===== config.mk =====
export PLATFORM = ihp-sg13g2
export DESIGN_NAME = sb_param_cfgchain
export DESIGN_NICKNAME = d
export VERILOG_FILES = /design/src/rtl/sb_cfg_pkg.sv /design/src/rtl/sb_track_mux.sv /design/src/rtl/sb_param_cfgchain.sv
export SDC_FILE = /design/constraint.sdc
export NUM_CORES = 1
export LEC_CHECK = 0
export ABC_CLOCK_PERIOD_IN_PS = 1900
export BUFFER_PORTS_ARGS = -buffer_cell sg13g2_buf_2
export CORE_ASPECT_RATIO = 1.4
export CORE_MARGIN = 17
export CORE_UTILIZATION = 50
export CTS_CLUSTER_DIAMETER = 40
export DETAILED_ROUTE_END_ITERATION = 10
export PLACE_DENSITY = 0.77
export SKIP_LAST_GASP = 1
export SYNTH_ARGS = -nofsm -noshare
export SYNTH_HDL_FRONTEND = slang
export SYNTH_SLANG_ARGS = --single-unit
export TNS_END_PERCENT = 5

===== constraint.sdc =====
create_clock -name prog_clk -period 1.9 [get_ports prog_clk]
set_input_delay 0.095 -clock prog_clk [delete_from_list [all_inputs] [get_ports prog_clk]]
set_output_delay 0.095 -clock prog_clk [all_outputs]
set_load 0.05 [all_outputs]

===== src/rtl/sb_cfg_pkg.sv =====
// Shared types and helpers for the east/south switch block with a
// double-buffered prog_clk configuration chain.
package sb_cfg_pkg;

  typedef enum logic {
    IDLE  = 1'b0,
    SHIFT = 1'b1
  } sb_cfg_state_e;

  // Select width of one track mux; a 2:1 mux still needs one select bit.
  function automatic int sel_w(input int mux_size);
    return (mux_size <= 2) ? 1 : $clog2(mux_size);
  endfunction

  // Channel track feeding input k (k >= 1) of output track t. The twist
  // rotates the channel so neighbouring outputs tap different tracks.
  function automatic int twist_idx(input int t, input int k, input int chan_w);
    int v;
    v = chan_w - 2 - t + k - 1;
    return ((v % chan_w) + chan_w) % chan_w;
  endfunction

endpackage


===== src/rtl/sb_track_mux.sv =====
// One MUX_SIZE:1 binary-select track mux. Select codes with no matching
// input drive 0 so unused encodings never float a track.
import sb_cfg_pkg::*;

module sb_track_mux #(
  parameter int MUX_SIZE = 2,
  parameter int SEL_W    = 1
) (
  input  logic [MUX_SIZE-1:0] mux_in,
  input  logic [SEL_W-1:0]    sel,
  output logic                mux_out
);

  // Decode the select; out-of-range codes leave the default 0.
  always_comb begin
    mux_out = 1'b0;
    for (int i = 0; i < MUX_SIZE; i++) begin
      if (sel == i[SEL_W-1:0]) mux_out = mux_in[i];
    end
  end

endmodule


===== src/rtl/sb_param_cfgchain.sv =====
// Parametrised east/south switch block. Mux selects come from a serial
// config chain: a shadow shift register that is copied into the active
// register only on a validated commit, so live routing never glitches.
// Optional feature: define SB_CFG_PARITY_EN to append an even-parity bit
// (shadow[0]) that must check out before a commit is accepted.
import sb_cfg_pkg::*;

module sb_param_cfgchain #(
  parameter int CHAN_W   = 9,
  parameter int PIN_W    = 8,
  parameter int MUX_SIZE = 2
) (
  input  logic              prog_clk,
  input  logic              prog_reset_n,
  input  logic [CHAN_W-1:0] chanx_right_in,
  input  logic [CHAN_W-1:0] chany_bottom_in,
  input  logic [PIN_W-1:0]  right_pin_in,
  input  logic [PIN_W-1:0]  bottom_pin_in,
  input  logic              ccff_head,
  input  logic              cfg_shift,
  input  logic              cfg_commit,
  output logic [CHAN_W-1:0] chanx_right_out,
  output logic [CHAN_W-1:0] chany_bottom_out,
  output logic              ccff_tail,
  output logic              cfg_valid,
  output logic              cfg_err
);

  localparam int SEL_W = sel_w(MUX_SIZE);
`ifdef SB_CFG_PARITY_EN
  localparam int P = 1;
`else
  localparam int P = 0;
`endif
  localparam int CFG_BITS = 2 * CHAN_W * SEL_W + P;
  localparam int CNT_W    = $clog2(CFG_BITS + 2);
  localparam logic [CNT_W-1:0] CNT_FULL = CNT_W'(CFG_BITS);
  localparam logic [CNT_W-1:0] CNT_SAT  = CNT_W'(CFG_BITS + 1);

  sb_cfg_state_e       state_q, state_d;
  logic [CFG_BITS-1:0] shadow_q, shadow_d;
  logic [CFG_BITS-1:0] active_q, active_d;
  logic [CNT_W-1:0]    bit_cnt_q, bit_cnt_d;
  logic                cfg_valid_q, cfg_valid_d;
  logic                cfg_err_q, cfg_err_d;
  logic                parity_ok;
  logic                commit_eval;
  logic                commit_clash;
  logic [CHAN_W-1:0]   right_raw;
  logic [CHAN_W-1:0]   bottom_raw;

`ifdef SB_CFG_PARITY_EN
  assign parity_ok = ~(^shadow_q);
`else
  assign parity_ok = 1'b1;
`endif

  // A commit is honoured only once the chain is idle; one that overlaps a
  // shift is always a failure.
  assign commit_eval  = cfg_commit && !cfg_shift && (state_q == IDLE);
  assign commit_clash = cfg_commit && cfg_shift;

  // Next-state logic: FSM, shadow shift, bit counter and commit handling.
  always_comb begin
    state_d     = state_q;
    shadow_d    = shadow_q;
    active_d    = active_q;
    bit_cnt_d   = bit_cnt_q;
    cfg_valid_d = cfg_valid_q;
    cfg_err_d   = cfg_err_q;

    case (state_q)
      IDLE:    if (cfg_shift)  state_d = SHIFT;
      SHIFT:   if (!cfg_shift) state_d = IDLE;
      default: state_d = IDLE;
    endcase

    if (cfg_shift) begin
      shadow_d = {shadow_q[CFG_BITS-2:0], ccff_head};
      if (bit_cnt_q != CNT_SAT) bit_cnt_d = bit_cnt_q + 1'b1;
    end

    if (commit_clash) begin
      cfg_err_d = 1'b1;
      bit_cnt_d = '0;
    end else if (commit_eval) begin
      bit_cnt_d = '0;
      if ((bit_cnt_q == CNT_FULL) && parity_ok) begin
        active_d    = shadow_q;
        cfg_valid_d = 1'b1;
        cfg_err_d   = 1'b0;
      end else begin
        cfg_err_d = 1'b1;
      end
    end
  end

  // Configuration state; any reset drops both the partial and live config.
  always_ff @(posedge prog_clk or negedge prog_reset_n) begin
    if (!prog_reset_n) begin
      state_q     <= IDLE;
      shadow_q    <= '0;
      active_q    <= '0;
      bit_cnt_q   <= '0;
      cfg_valid_q <= 1'b0;
      cfg_err_q   <= 1'b0;
    end else begin
      state_q     <= state_d;
      shadow_q    <= shadow_d;
      active_q    <= active_d;
      bit_cnt_q   <= bit_cnt_d;
      cfg_valid_q <= cfg_valid_d;
      cfg_err_q   <= cfg_err_d;
    end
  end

  for (genvar t = 0; t < CHAN_W; t++) begin : g_trk
    logic [MUX_SIZE-1:0] r_in;
    logic [MUX_SIZE-1:0] b_in;

    assign r_in[0] = right_pin_in[t % PIN_W];
    assign b_in[0] = bottom_pin_in[t % PIN_W];

    for (genvar k = 1; k < MUX_SIZE; k++) begin : g_in
      localparam int IDX = twist_idx(t, k, CHAN_W);
      assign r_in[k] = chany_bottom_in[IDX];
      assign b_in[k] = chanx_right_in[IDX];
    end

    sb_track_mux #(.MUX_SIZE(MUX_SIZE), .SEL_W(SEL_W)) u_right (
      .mux_in  (r_in),
      .sel     (active_q[P + t*SEL_W +: SEL_W]),
      .mux_out (right_raw[t])
    );

    sb_track_mux #(.MUX_SIZE(MUX_SIZE), .SEL_W(SEL_W)) u_bottom (
      .mux_in  (b_in),
      .sel     (active_q[P + (CHAN_W + t)*SEL_W +: SEL_W]),
      .mux_out (bottom_raw[t])
    );
  end

  assign chanx_right_out  = cfg_valid_q ? right_raw  : '0;
  assign chany_bottom_out = cfg_valid_q ? bottom_raw : '0;
  assign ccff_tail        = shadow_q[CFG_BITS-1];
  assign cfg_valid        = cfg_valid_q;
  assign cfg_err          = cfg_err_q;

endmodule


Word-level counts from Yosys, hierarchy flattened. Cells that the tools add are included.

Register bits: 44. Bits in latches: 0. Memory bits (writable): 0. Memory bits (read-only): 0. Output and inout bits: 21. Logic and storage cells: 48. Memories kept: 0.

Add/subtract/negate cells: 1. Multipliers: 0. Divide/modulo/power cells: 0. Order comparisons: 0. Eq/ne operators: 2. Shift-type cells: 0. Muxes and demuxes: 28. Bitwise gates (word level): 2. Reductions and logical operators: 9.

Operators with widths (number): two-way mux 1 bit (22); two-way mux 5 bit (4); two-way mux 9 bit (2); nonzero test 3 bit (2); adder 5 x 1 -> 5 bit, second input constant (1); == test 5 bit, second input constant (1); != test 5 bit, second input constant (1); logical AND 1 bit (3); AND reduction 3 bit (1); NOT 1 bit (2); AND reduction 2 bit (1); nonzero test 2 bit (1); logical NOT 1 bit (1).

Depth between registers and ports, before layout. Gate-level depths: netlist of run 1.

Depth after elaboration: 5. Gate-level depth with buffers: 5.

Modules after synthesis. Synthesis of run 1 repeated with hierarchy kept, for this count alone.

Cell total of the unflattened synthesis: 155. Area total of the unflattened synthesis: 3676.0 µm².

Modules (own cells, without submodules): sb_param_cfgchain (times used 1, cells each 137, area each 3349.4 µm², seq. area each 2155.5 µm²); sb_track_mux (times used 18, cells each 1, area each 18.1 µm², seq. area each 0.0 µm²).

Worst setup path before layout of run 1. Ideal clock, no wire load.

Path kind: reg-to-output. From: register cfg_valid_q, in the netlist cfg_valid. To: output chanx_right_out[0]. Arrival time: 0.883 ns. Required time: 1.805 ns. Slack: 0.922 ns. Cell stages (with the launch flop): 4. Path buffers: 2. Path through: dfrbpq_1 > buf_1 > buf_1 > and2_1.

Word-level cells in the longest chain between the ends: 1.

RTL lines: from (decl) (line sb_param_cfgchain.sv:44) `logic cfg_valid_q, cfg_valid_d;`; from (signal assigned) (line sb_param_cfgchain.sv:112) `cfg_valid_q <= cfg_valid_d;`; two-way mux 9 bit (line sb_param_cfgchain.sv:143) `assign chanx_right_out = cfg_valid_q ? right_raw : '0;`; to (decl) (line sb_param_cfgchain.sv:22) `output logic [CHAN_W-1:0] chanx_right_out,`.

No other way between the ends.

Final worst setup path of run 1.
From: register bit_cnt_q[3]. To: register active_q[12].

Word-level cells in the longest chain between the ends: 2.

RTL lines: from (decl) (line sb_param_cfgchain.sv:43) `logic [CNT_W-1:0] bit_cnt_q, bit_cnt_d;`; from (signal assigned) (line sb_param_cfgchain.sv:111) `bit_cnt_q <= bit_cnt_d;`; == test 5 bit (line sb_param_cfgchain.sv:88) `if ((bit_cnt_q == CNT_FULL) && parity_ok) begin`; AND reduction 3 bit (no source line); to (signal assigned) (line sb_param_cfgchain.sv:110) `active_q <= active_d;`; to (decl) (line sb_param_cfgchain.sv:42) `logic [CFG_BITS-1:0] active_q, active_d;`.

No other way between the ends. A chain may end at the register's enable or synchronous reset.

==> impl_results.md, run 1 <==
- Critical hold path startpoint: ccff_head
- Crit path largest cell delay: roughly 0.3 ns
- Syn Inst Count: approximately 160
- Via count: 1334
- Post-CTS sizing: 0
- Reg2reg start: bit_cnt_q[3]
- Pwr dens: between 400 and 500 mW/mm^2
- Endpoints failing setup: 0
- Final Skew: between 0.003 and 0.004 ns
- Worst-Margin Slew: 0.322 ns
- Max Clk Rate: slightly below 800 MHz
- Max-Cap Viols: 0
- Post-synth net total: roughly 190
- Hold Crit Class: input pin to flip-flop
- Comb power frac: 0.088
- RSZ-0062 raised after global routing: no
- Ys flop type: dfrbpq_1
- Core ar.: 0.00708 sq mm
- Post-route minimum period: between 1 and 1.5 ns
- Cell Area, Synth: 0.00368 sq mm
- Type of origin of the critical path: flip-flop
- Critical path, cell by cell: nand2b_2, nor2_2, nand4_1, buf_1, mux2_1
- Max clock buf depth: 2
- Setup TNS: 0 ns
- Wire length per cell: between 20 and 30 microns
- Peak VDD IR: around 0.0045 V
- Most numerous cell in the Yosys netlist: mux2_1
- Largest net degree at the start of global routing: 9
- Clock share of power: 0.180
- Internal power: approximately 1.7 mW
- Site Rows: 26
- Kind of critical path: flip-flop to flip-flop
- CTS Hold Buffers Added: 0
- Largest cells by area after synthesis: dfrbpq_1, mux2_1, and2_1
- Die Y: roughly 140 microns
- DIE AREA: 0.0144 sq mm
- Final WS setup: about 0.62 ns
- Pre-CTS setup slack: about 0.63 ns
- Slew Limit Fails: 0
- Placed cell count: 220
- Synth warn: 1
- Synth top cells by count: mux2_1, dfrbpq_1, and2_1
- Drt initial violations: 74
- Net total in the final layout: between 200 and 300
- Worst relative slew slack: 0.871
- Flop2flop setup slack: between 0.6 and 0.7 ns
- Initial antenna violation count: 0
- Area Growth Syn to Fin: 19.4%
- First-pass DRT Iterations: 4
- DP HPWL: ~5000 microns
- Skew-Pair Late Insertion Delay: between 0.2 and 0.25 ns
- Number of buffers created by CTS: 9
- Net Sw Frac: 0.162
- Total grt overflow: 0
- Layout cell share with drive strength beyond 1: 0.318
- Critical Path Start: bit_cnt_q[3]
- CTS root buffer: buf_4
- WL final: 6220 microns
- H-tree depth: 3
- Max-fanout violation count: 0
- Residual DRC: 0
- GRT Resource Usage Total: 0.0627
- N_diodes: 0
- Post-DRT Antenna Nets: 0
- Syn_area_per_cell: 23.7 sq um
- Initial Util: 0.519
- # Post-CTS Setup Buffers: 0
- Endpoint type of the worst setup path: flip-flop
- Post-Layout Cell Count: around 230
- Synth area leader: dfrbpq_1
- Cell area after layout: around 0.0044 sq mm
- Net Switching: approximately 340 uW
- Sequential share of power: 0.732
- Critical-path top delay cell: nand4_1
- Critical Path RT: ~2 ns
- Sink Count: between 40 and 50
- Post-DR vias/cell: approximately 5.7
- Status: completed
- Vias in the first global route: ~1400
- Chip Width: between 100 and 150 microns
- CTS tree: built
- CP bufs+invs: 1
- Leakage: a little under 200 nW
- CP Max Fanout: 8
- CP arrival: roughly 1.4 ns
- Sequential share of the synthesized area: 0.586
- Synth cell types: 21
- CP top delay family: simple AND/OR/NAND/NOR gates
- First-pass GRT wire length: 9600 microns
- I/O pin cnt: 60
- Fin crit share: 0.674
- FF+latch count, synth: 44
- Post-DP Area: around 0.0042 sq mm
- Worst-path clk slew: approximately 0.040 ns
- RePlAce Congestion: about 0.46
- Well-Tap Cells: 0
- Final hold vios: 0
- Buffers on Ports: between 50 and 60
- Area share of the largest cell type after synthesis: 0.586
-- through the flow --
stage	total power [mW]	hold WS, ns	util
floorplan	1.64	0.127	-
global placement	1.71	0.286	0.599
detailed placement	1.73	0.286	0.599
CTS	2.10	0.0555	0.621
global route	2.16	0.0454	0.621
finish	2.08	0.0633	0.621
-- path summary, 6_finish.rpt --
| path | end | cells past startpoint |
|---|---|---|
| hold / removal | shadow_q[0] | 2 |
| setup reg to reg | active_q[12] | 5 |
| hold reg to reg | active_q[16] | 1 |
| max in group asynchronous | active_q[5] | 3 |
| setup / recovery | active_q[12] | 5 |
| min in group asynchronous | shadow_q[9] | 1 |
-- cell usage in the layout (no fill, tap or decap), drive strengths merged --
cell type	synthesis	routed
buf	7	81
nand2b	5	5
or3	1	1
nor4	1	1
nand4	1	1
nor2b	2	2
inv	1	5
o21ai	7	7
mux2	54	54
and2	22	22
dfrbpq	44	44
a221oi	1	1
nand2	1	1
a21oi	3	3
nand3	1	1
nor2	4	4
-- power groups by stage --
stage / sequential [mW] / combinational, mW / clock, mW
after floorplan: 1.53 / 0.106 / 0
after global placement: 1.53 / 0.178 / 0
after detailed placement: 1.54 / 0.184 / 0
after CTS: 1.53 / 0.185 / 0.383
after global routing: 1.54 / 0.204 / 0.418
final: 1.52 / 0.183 / 0.375
-- registers in the layout, summed over array words and instances (netlist names) --
name	flops
active_q	18
shadow_q	18
cfg_err	1
cfg_valid	1
state_q	1
bit_cnt_q	5
-- layer usage --
metal	wire, microns	vias up	GRT usage
Metal1	-	730	-
Metal2	3840	591	0.177
Metal3	2330	13	0.0849
Metal4	50	0	0
Metal5	0	-	0
-- cells by family after synthesis --
group,Yosys count,share of synthesized area
mux,54,0.267
buf+inv,8,0.0202
flops,44,0.586
compound gates,11,0.0286
simple gates,38,0.0982
-- layout make-up --
type                            count  area (sq um)
Fill cell                         348          2690
Sequential cell                    44          2160
Multi-Input combinational cell    103          1450
Timing Repair Buffer               72           631
Clock buffer                        9           131
Clock inverter                      4          21.8
Inverter                            1          5.44
Power figures use the tool's default switching activity.
==> run 2: changes to the inputs <==
--- a/config.mk
+++ b/config.mk
@@ -5,14 +5,15 @@
 export SDC_FILE = /design/constraint.sdc
 export NUM_CORES = 1
 export LEC_CHECK = 0
-export ABC_CLOCK_PERIOD_IN_PS = 1900
+export ABC_AREA = 1
+export ABC_CLOCK_PERIOD_IN_PS = 1200
 export BUFFER_PORTS_ARGS = -buffer_cell sg13g2_buf_2
 export CORE_ASPECT_RATIO = 1.4
 export CORE_MARGIN = 17
 export CORE_UTILIZATION = 50
 export CTS_CLUSTER_DIAMETER = 40
 export DETAILED_ROUTE_END_ITERATION = 10
-export PLACE_DENSITY = 0.77
+export PLACE_DENSITY = 0.76
 export SKIP_LAST_GASP = 1
 export SYNTH_ARGS = -nofsm -noshare
 export SYNTH_HDL_FRONTEND = slang
==> constraint.sdc (replaced) <==
create_clock -name prog_clk -period 1.2 [get_ports prog_clk]
set_input_delay 0.06 -clock prog_clk [delete_from_list [all_inputs] [get_ports prog_clk]]
set_output_delay 0.06 -clock prog_clk [all_outputs]
set_load 0.05 [all_outputs]
==> impl_results.md, run 2 <==
- Critical Path RT: 1.14 ns (-0.87 ns)
- Net total in the final layout: 369 (+37%)
- WL final: 6460 microns (+3.9%)
- Post-Layout Cell Count: 332 (+42%)
- Largest cells by area after synthesis: dfrbpq_1, o21ai_1, nand2_1
- RePlAce Congestion: 0.493 (+6.9%)
- Post-DP Area: 0.00436 sq mm (+2.9%)
- Synth area leader: dfrbpq_1
- Post-CTS sizing: 0 (unchanged)
- Post-synthesis xor/xnor area fraction: 0.00378 (+0.00378)
- Pwr dens: 660 mW/mm^2 (+39%)
- Final hold vios: 0 (unchanged)
- GRT Resource Usage Total: 0.0622 (-0.000539)
- Fin crit share: 0.867
- CP Max Fanout: 8 (unchanged)
- Placed cell count: 318 (+45%)
- Type of origin of the critical path: flip-flop
- Hold depth: 2 (unchanged)
- Ys flop type: dfrbpq_1
- Skew-Pair Late Insertion Delay: 0.22 ns (about the same)
- FF+latch count, synth: 44 (unchanged)
- CTS tree: built
- Site Rows: 26 (unchanged)
- Area fraction in and, or, nand and nor cells after synthesis: 0.130 (+0.0320)
- Syn_area_per_cell: 15.6 sq um (-34%)
- H-tree depth: 3 (unchanged)
- N_diodes: 0 (unchanged)
- Leakage: 188 nW (-5.2%)
- Critical path, cell by cell: buf_1, o21ai_1, a21oi_1, buf_2
- DIE AREA: 0.0149 sq mm (+3.3%)
- Critical-path top delay cell: dfrbpq_1
- # Post-CTS Setup Buffers: 0 (unchanged)
- Power after layout: 2.99 mW (+44%)
- CP arrival: 0.98 ns (-0.41 ns)
- Layout cell share with drive strength beyond 1: 0.223 (-0.0947)
- R2R depth: 6 (+1)
- Kind of critical path: flip-flop to output port
- DP HPWL: 5300 microns (+5.3%)
- Vias in the first global route: 1766 (+23%)
- Number of buffers created by CTS: 9 (unchanged)
- Max clock buf depth: 2 (unchanged)
- Net Switching: 485 uW (+44%)
- Sequential share of the synthesized area: 0.561 (-0.0257)
- CTS root buffer: buf_4
- Endpoints failing setup: 0 (unchanged)
- Chip Width: 108 microns (+1.5%)
- Initial Util: 0.533 (+0.0132)
- CTS Hold Buffers Added: 1 (+1)
- Mux contribution to synthesized area: 0 (-0.267)
- Peak VDD IR: 0.00555 V (+22%)
- Initial antenna violation count: 0 (unchanged)
- Crit path largest cell delay: 0.24 ns (-0.06 ns)
- Endpoint type of the worst setup path: output port
- Residual DRC: 0 (unchanged)
- Slew Limit Fails: 0 (unchanged)
- Sequential share of power: 0.724 (-0.008)
- Largest net degree at the start of global routing: 9 (unchanged)
- Worst-path clk slew: 0.04 ns (about the same)
- Area Growth Syn to Fin: 17.8%
- Max-Cap Viols: 0 (unchanged)
- Commonest non-fill, non-tap cell in the layout: buf_2
- Comb power frac: 0.078 (-0.010)
- Largest family of logic cells by synthesized area: compound AO/OA/AOI/OAI gates
- Synth warn: 1 (unchanged)
- RSZ-0062 raised after global routing: no
- Well-Tap Cells: 0 (unchanged)
- Core ar.: 0.00722 sq mm (+2.0%)
- Max-fanout violation count: 0 (unchanged)
- Area share of the largest cell type after synthesis: 0.561 (-0.0257)
- Total grt overflow: 0 (unchanged)
- Cell Area, Synth: 0.00384 sq mm (+4.6%)
- Setup TNS: 0 ns (unchanged)
- Die Y: 138 microns (+1.7%)
- Syn Inst Count: 246 (+59%)
- Cell area after layout: 0.00453 sq mm (+3.2%)
- Sink Count: 44 (unchanged)
- First-pass DRT Iterations: 4 (unchanged)
- Post-synth net total: 285 (+47%)
- Final Skew: 0.00379 ns (-0.000192 ns)
- Post-route minimum period: around 1.0 ns
- Worst relative slew slack: 0.916 (+0.0445)
- Clock share of power: 0.198 (+0.018)
- Via count: 1731 (+30%)
- Post-DRT Antenna Nets: 0 (unchanged)
- Post-DR vias/cell: 5.21 (-8.9%)
- First-pass GRT wire length: 10600 microns (+10%)
- Hold Crit Class: input pin to flip-flop
- Drt initial violations: 88 (+19%)
- Biggest regs: active_q: 18 flops, shadow_q: 18 flops, bit_cnt_q: 5 flops
- Synth top cells by count: o21ai_1, nand2_1, inv_1
- Worst-Margin Slew: 0.211 ns (-0.112 ns)
- Compound-Gate Fraction of Synth Area: 0.189 (+0.161)
- I/O pin cnt: 60 (unchanged)
- Most numerous cell in the Yosys netlist: o21ai_1
- Commonest non-fill, non-tap cells in the layout: buf_2, o21ai_1, nand2_1, inv_1, dfrbpq_1
- Max Clk Rate: 961 MHz
- Fill count: 391 (+12%)
- Flop2flop setup slack: 0.19 ns (-0.43 ns)
- Buffers on Ports: 59 (unchanged)
- Fin util: 0.628 (+0.00719)
- Net Sw Frac: 0.162 (+0.000204)
- Status: completed
- Wire length per cell: 19.5 microns (-27%)
- Internal power: 2.50 mW (+44%)
- Synth cell types: 20 (-4.8%)
==> run 2: worst max-delay path: cells and delay by family (launching register included) <==
family | cells | cell delay (ns)
AO/OA/AOI/OAI | 2 | 0.16
buffers and inverters | 2 | 0.35
flip-flops | 1 | 0.24
==> run 2: final timing paths <==
path | from | to
max | cfg_valid | chanx_right_out[3]
min | cfg_shift | shadow_q[14]
max reg2reg | bit_cnt_q[3] | active_q[11]
min reg2reg | shadow_q[5] | shadow_q[6]
max in group asynchronous | prog_reset_n | shadow_q[14]
min in group asynchronous | prog_reset_n | shadow_q[12]
==> run 2: through the flow <==
stage               setup WS [ns]  hold slack [ns]
floorplan                  0.0890           0.0922
global placement            0.231            0.230
CTS                         0.136           0.0457
global route               0.0285           0.0293
finish                      0.160           0.0479
detailed placement          0.202            0.230
==> run 2: per-layer routing <==
| layer | wire length (microns) | GRT usage | share of wire |
|---|---|---|---|
| Metal5 | 0 | 0 | 0 |
| Metal3 | 2370 | 0.0832 | 0.37 |
| Metal4 | 105 | 0.00128 | 0.016 |
| Metal2 | 3990 | 0.178 | 0.62 |
==> run 2: cell families after synthesis <==
family | count (synthesis)
buf+inv | 57
xor+xnor | 1
flops | 44
simple gates | 64
compound gates | 80
==> run 2: cell type report <==
cell class,instances,area (sq um),area share
clock buffers,9,131,0.0288
clock inverters,4,21.8,0.00481
inverters,46,252,0.0557
multi-input cells,145,1240,0.274
flip-flops and latches,44,2160,0.476
repair buffers,84,728,0.161
==> run 2: power groups by stage <==
stage | Combinational [mW] | Clock (mW) | Sequential, mW
after detailed placement | 0.233 | 0 | 2.19
after global placement | 0.225 | 0 | 2.19
after CTS | 0.236 | 0.603 | 2.17
after floorplan | 0.124 | 0 | 2.19
final | 0.234 | 0.590 | 2.16
after global routing | 0.266 | 0.658 | 2.17
==> run 3: changes to the inputs <==
--- a/config.mk
+++ b/config.mk
@@ -10,10 +10,11 @@
 export BUFFER_PORTS_ARGS = -buffer_cell sg13g2_buf_2
 export CORE_ASPECT_RATIO = 1.4
 export CORE_MARGIN = 17
-export CORE_UTILIZATION = 50
+export CORE_UTILIZATION = 31
 export CTS_CLUSTER_DIAMETER = 40
 export DETAILED_ROUTE_END_ITERATION = 10
-export PLACE_DENSITY = 0.76
+export PLACE_DENSITY = 0.51
+export REMOVE_ABC_BUFFERS = 1
 export SKIP_LAST_GASP = 1
 export SYNTH_ARGS = -nofsm -noshare
 export SYNTH_HDL_FRONTEND = slang
==> impl_results.md, run 3 (same netlist as run 2, synthesis figures left out) <==
- Via count: 1691 (-2.3%)
- WL final: 6880 microns (+6.4%)
- I/O pin cnt: 60 (unchanged)
- Largest net degree at the start of global routing: 9 (unchanged)
- Initial antenna violation count: 0 (unchanged)
- Peak VDD IR: 0.0169 V (+210%)
- Final hold vios: 0 (unchanged)
- First-pass GRT wire length: 11000 microns (+3.7%)
- Endpoints failing setup: 0 (unchanged)
- Chip Width: 128 microns (+19%)
- CP Max Fanout: 7 (-1)
- Commonest non-fill, non-tap cells in the layout: buf_2, o21ai_1, nand2_1, inv_1, dfrbpq_1
- Hold Crit Class: input pin to asynchronous set/reset pin
- Number of buffers created by CTS: 9 (unchanged)
- Power after layout: 3.00 mW (+0.41%)
- Well-Tap Cells: 0 (unchanged)
- Type of origin of the critical path: flip-flop
- Max-fanout violation count: 0 (unchanged)
- R2R depth: 7 (+1)
- Max clock buf depth: 2 (unchanged)
- Commonest non-fill, non-tap cell in the layout: buf_2
- Critical R2R Capture: bit_cnt_q[3]
- Initial Util: 0.320 (-0.213)
- Critical-path top delay cell: dfrbpq_1
- # Post-CTS Setup Buffers: 0 (unchanged)
- DIE AREA: 0.0212 sq mm (+43%)
- Post-DR vias/cell: 5.14 (-1.4%)
- CP bufs+invs: 2 (unchanged)
- Kind of critical path: flip-flop to output port
- Post-route minimum period: 1.08 ns (+0.0382 ns)
- Post-DRT Antenna Nets: 0 (unchanged)
- Worst relative slew slack: 0.920 (+0.00399)
- Skew-Pair Late Insertion Delay: 0.23 ns (about the same)
- RePlAce Congestion: 0.472 (-4.2%)
- Site Rows: 34 (+31%)
- DP HPWL: 5360 microns (+1.1%)
- CTS tree: built
- Die Y: 166 microns (+20%)
- CP top delay family: buffers and inverters
- Drt initial violations: 51 (-42%)
- Wire length per cell: 20.9 microns (+7.4%)
- Worst-path clk slew: 0.04 ns (about the same)
- Net total in the final layout: 366 (-0.81%)
- Sink Count: 44 (unchanged)
- CP arrival: 1.02 ns (+0.04 ns)
- GRT Resource Usage Total: 0.0468 (-0.0154)
- Critical path, cell by cell: buf_1, o21ai_1, a21oi_1, buf_2
- H-tree depth: 3 (unchanged)
- Buffers on Ports: 59 (unchanged)
- Crit path largest cell delay: 0.26 ns (+0.02 ns)
- Worst-Margin Slew: 0.201 ns (-0.0100 ns)
- Fin crit share: 0.899 (+0.0318)
- Leakage: 484 nW (+160%)
- First-pass DRT Iterations: 4 (unchanged)
- Vias in the first global route: 1767 (+0.057%)
- Critical Path RT: 1.14 ns (about the same)
- Cell area after layout: 0.00452 sq mm (-0.28%)
- CTS root buffer: buf_4
- Residual DRC: 0 (unchanged)
- Final Skew: 0.00229 ns (-0.00151 ns)
- Max-Cap Viols: 0 (unchanged)
- Post-DP Area: 0.00435 sq mm (-0.37%)
- Pwr dens: 664 mW/mm^2 (+0.69%)
- Flop2flop setup slack: 0.17 ns (-0.02 ns)
- Core ar.: 0.0120 sq mm (+67%)
- Slew Limit Fails: 0 (unchanged)
- Reg2reg start: bit_cnt_q[0]
- Max Clk Rate: 927 MHz (-3.5%)
- N_diodes: 0 (unchanged)
- Status: completed
- Biggest regs: active_q: 18 flops, shadow_q: 18 flops, bit_cnt_q: 5 flops
- Layout cell share with drive strength beyond 1: 0.237 (+0.0142)
- Area Growth Syn to Fin: 17.5%
- Total grt overflow: 0 (unchanged)
- Endpoint type of the worst setup path: output port
- RSZ-0062 raised after global routing: yes
==> run 3: changes by cell type in the layout (fill, tap and decap cells not counted), sizes merged <==
cell / delta
buf: -3
==> run 3: timing repair <==
| item | in CTS | in global routing |
|---|---|---|
| resized for setup | 0 | 1 |
| hold buffers | 1 | 0 |
| endpoints found under the hold margin | 1 | 0 |
| setup endpoints to repair | 0 | 3 |
==> run 3: routing by layer <==
layer,part of all wire,routed length [microns],up-vias,track usage
Metal1,-,-,984,-
Metal2,0.60,4140,699,0.121
Metal4,0.0023,16,0,0
Metal3,0.40,2720,8,0.0703
Metal5,0,0,-,0
==> run 3: cell type report <==
| cell class | instances | area [sq um] |
|---|---|---|
| Sequential cell | 44 | 2160 |
| Multi-Input combinational cell | 145 | 1250 |
| Fill cell | 796 | 7510 |
| Clock inverter | 4 | 21.8 |
| Clock buffer | 9 | 131 |
| Timing Repair Buffer | 81 | 711 |
| Inverter | 46 | 252 |
==> run 3: per-stage QoR <==
stage                     instances  hold slack [ns]   util  TNS (ns)  worst slack [ns]
after floorplan                 235           0.0922      -         0             0.218
after global placement          315            0.236  0.361         0             0.175
after detailed placement        315            0.236  0.361         0             0.173
after CTS                       329           0.0472  0.375         0            0.0889
after global routing            329           0.0427  0.376  -0.00392          -0.00392
final                           329           0.0458  0.376         0             0.122
==> run 3: how the worst max path moves through the flow <==
stage | cells past startpoint | start | end
2_1_floorplan | 2 | cfg_valid | chanx_right_out[0]
3_3_place_gp | 7 | bit_cnt_q[0] | bit_cnt_q[2]
3_5_place_dp | 7 | bit_cnt_q[0] | bit_cnt_q[3]
4_1_cts | 4 | cfg_valid | chany_bottom_out[6]
5_1_grt | 4 | cfg_valid | chany_bottom_out[7]
6_report | 4 | cfg_valid | chany_bottom_out[6]
==> run 3: where the power goes <==
part | internal, mW | switching, mW
Combinational | 0.0978 | 0.134
Clock | 0.285 | 0.321
Sequential | 2.12 | 0.0429
Total | 2.50 | 0.498
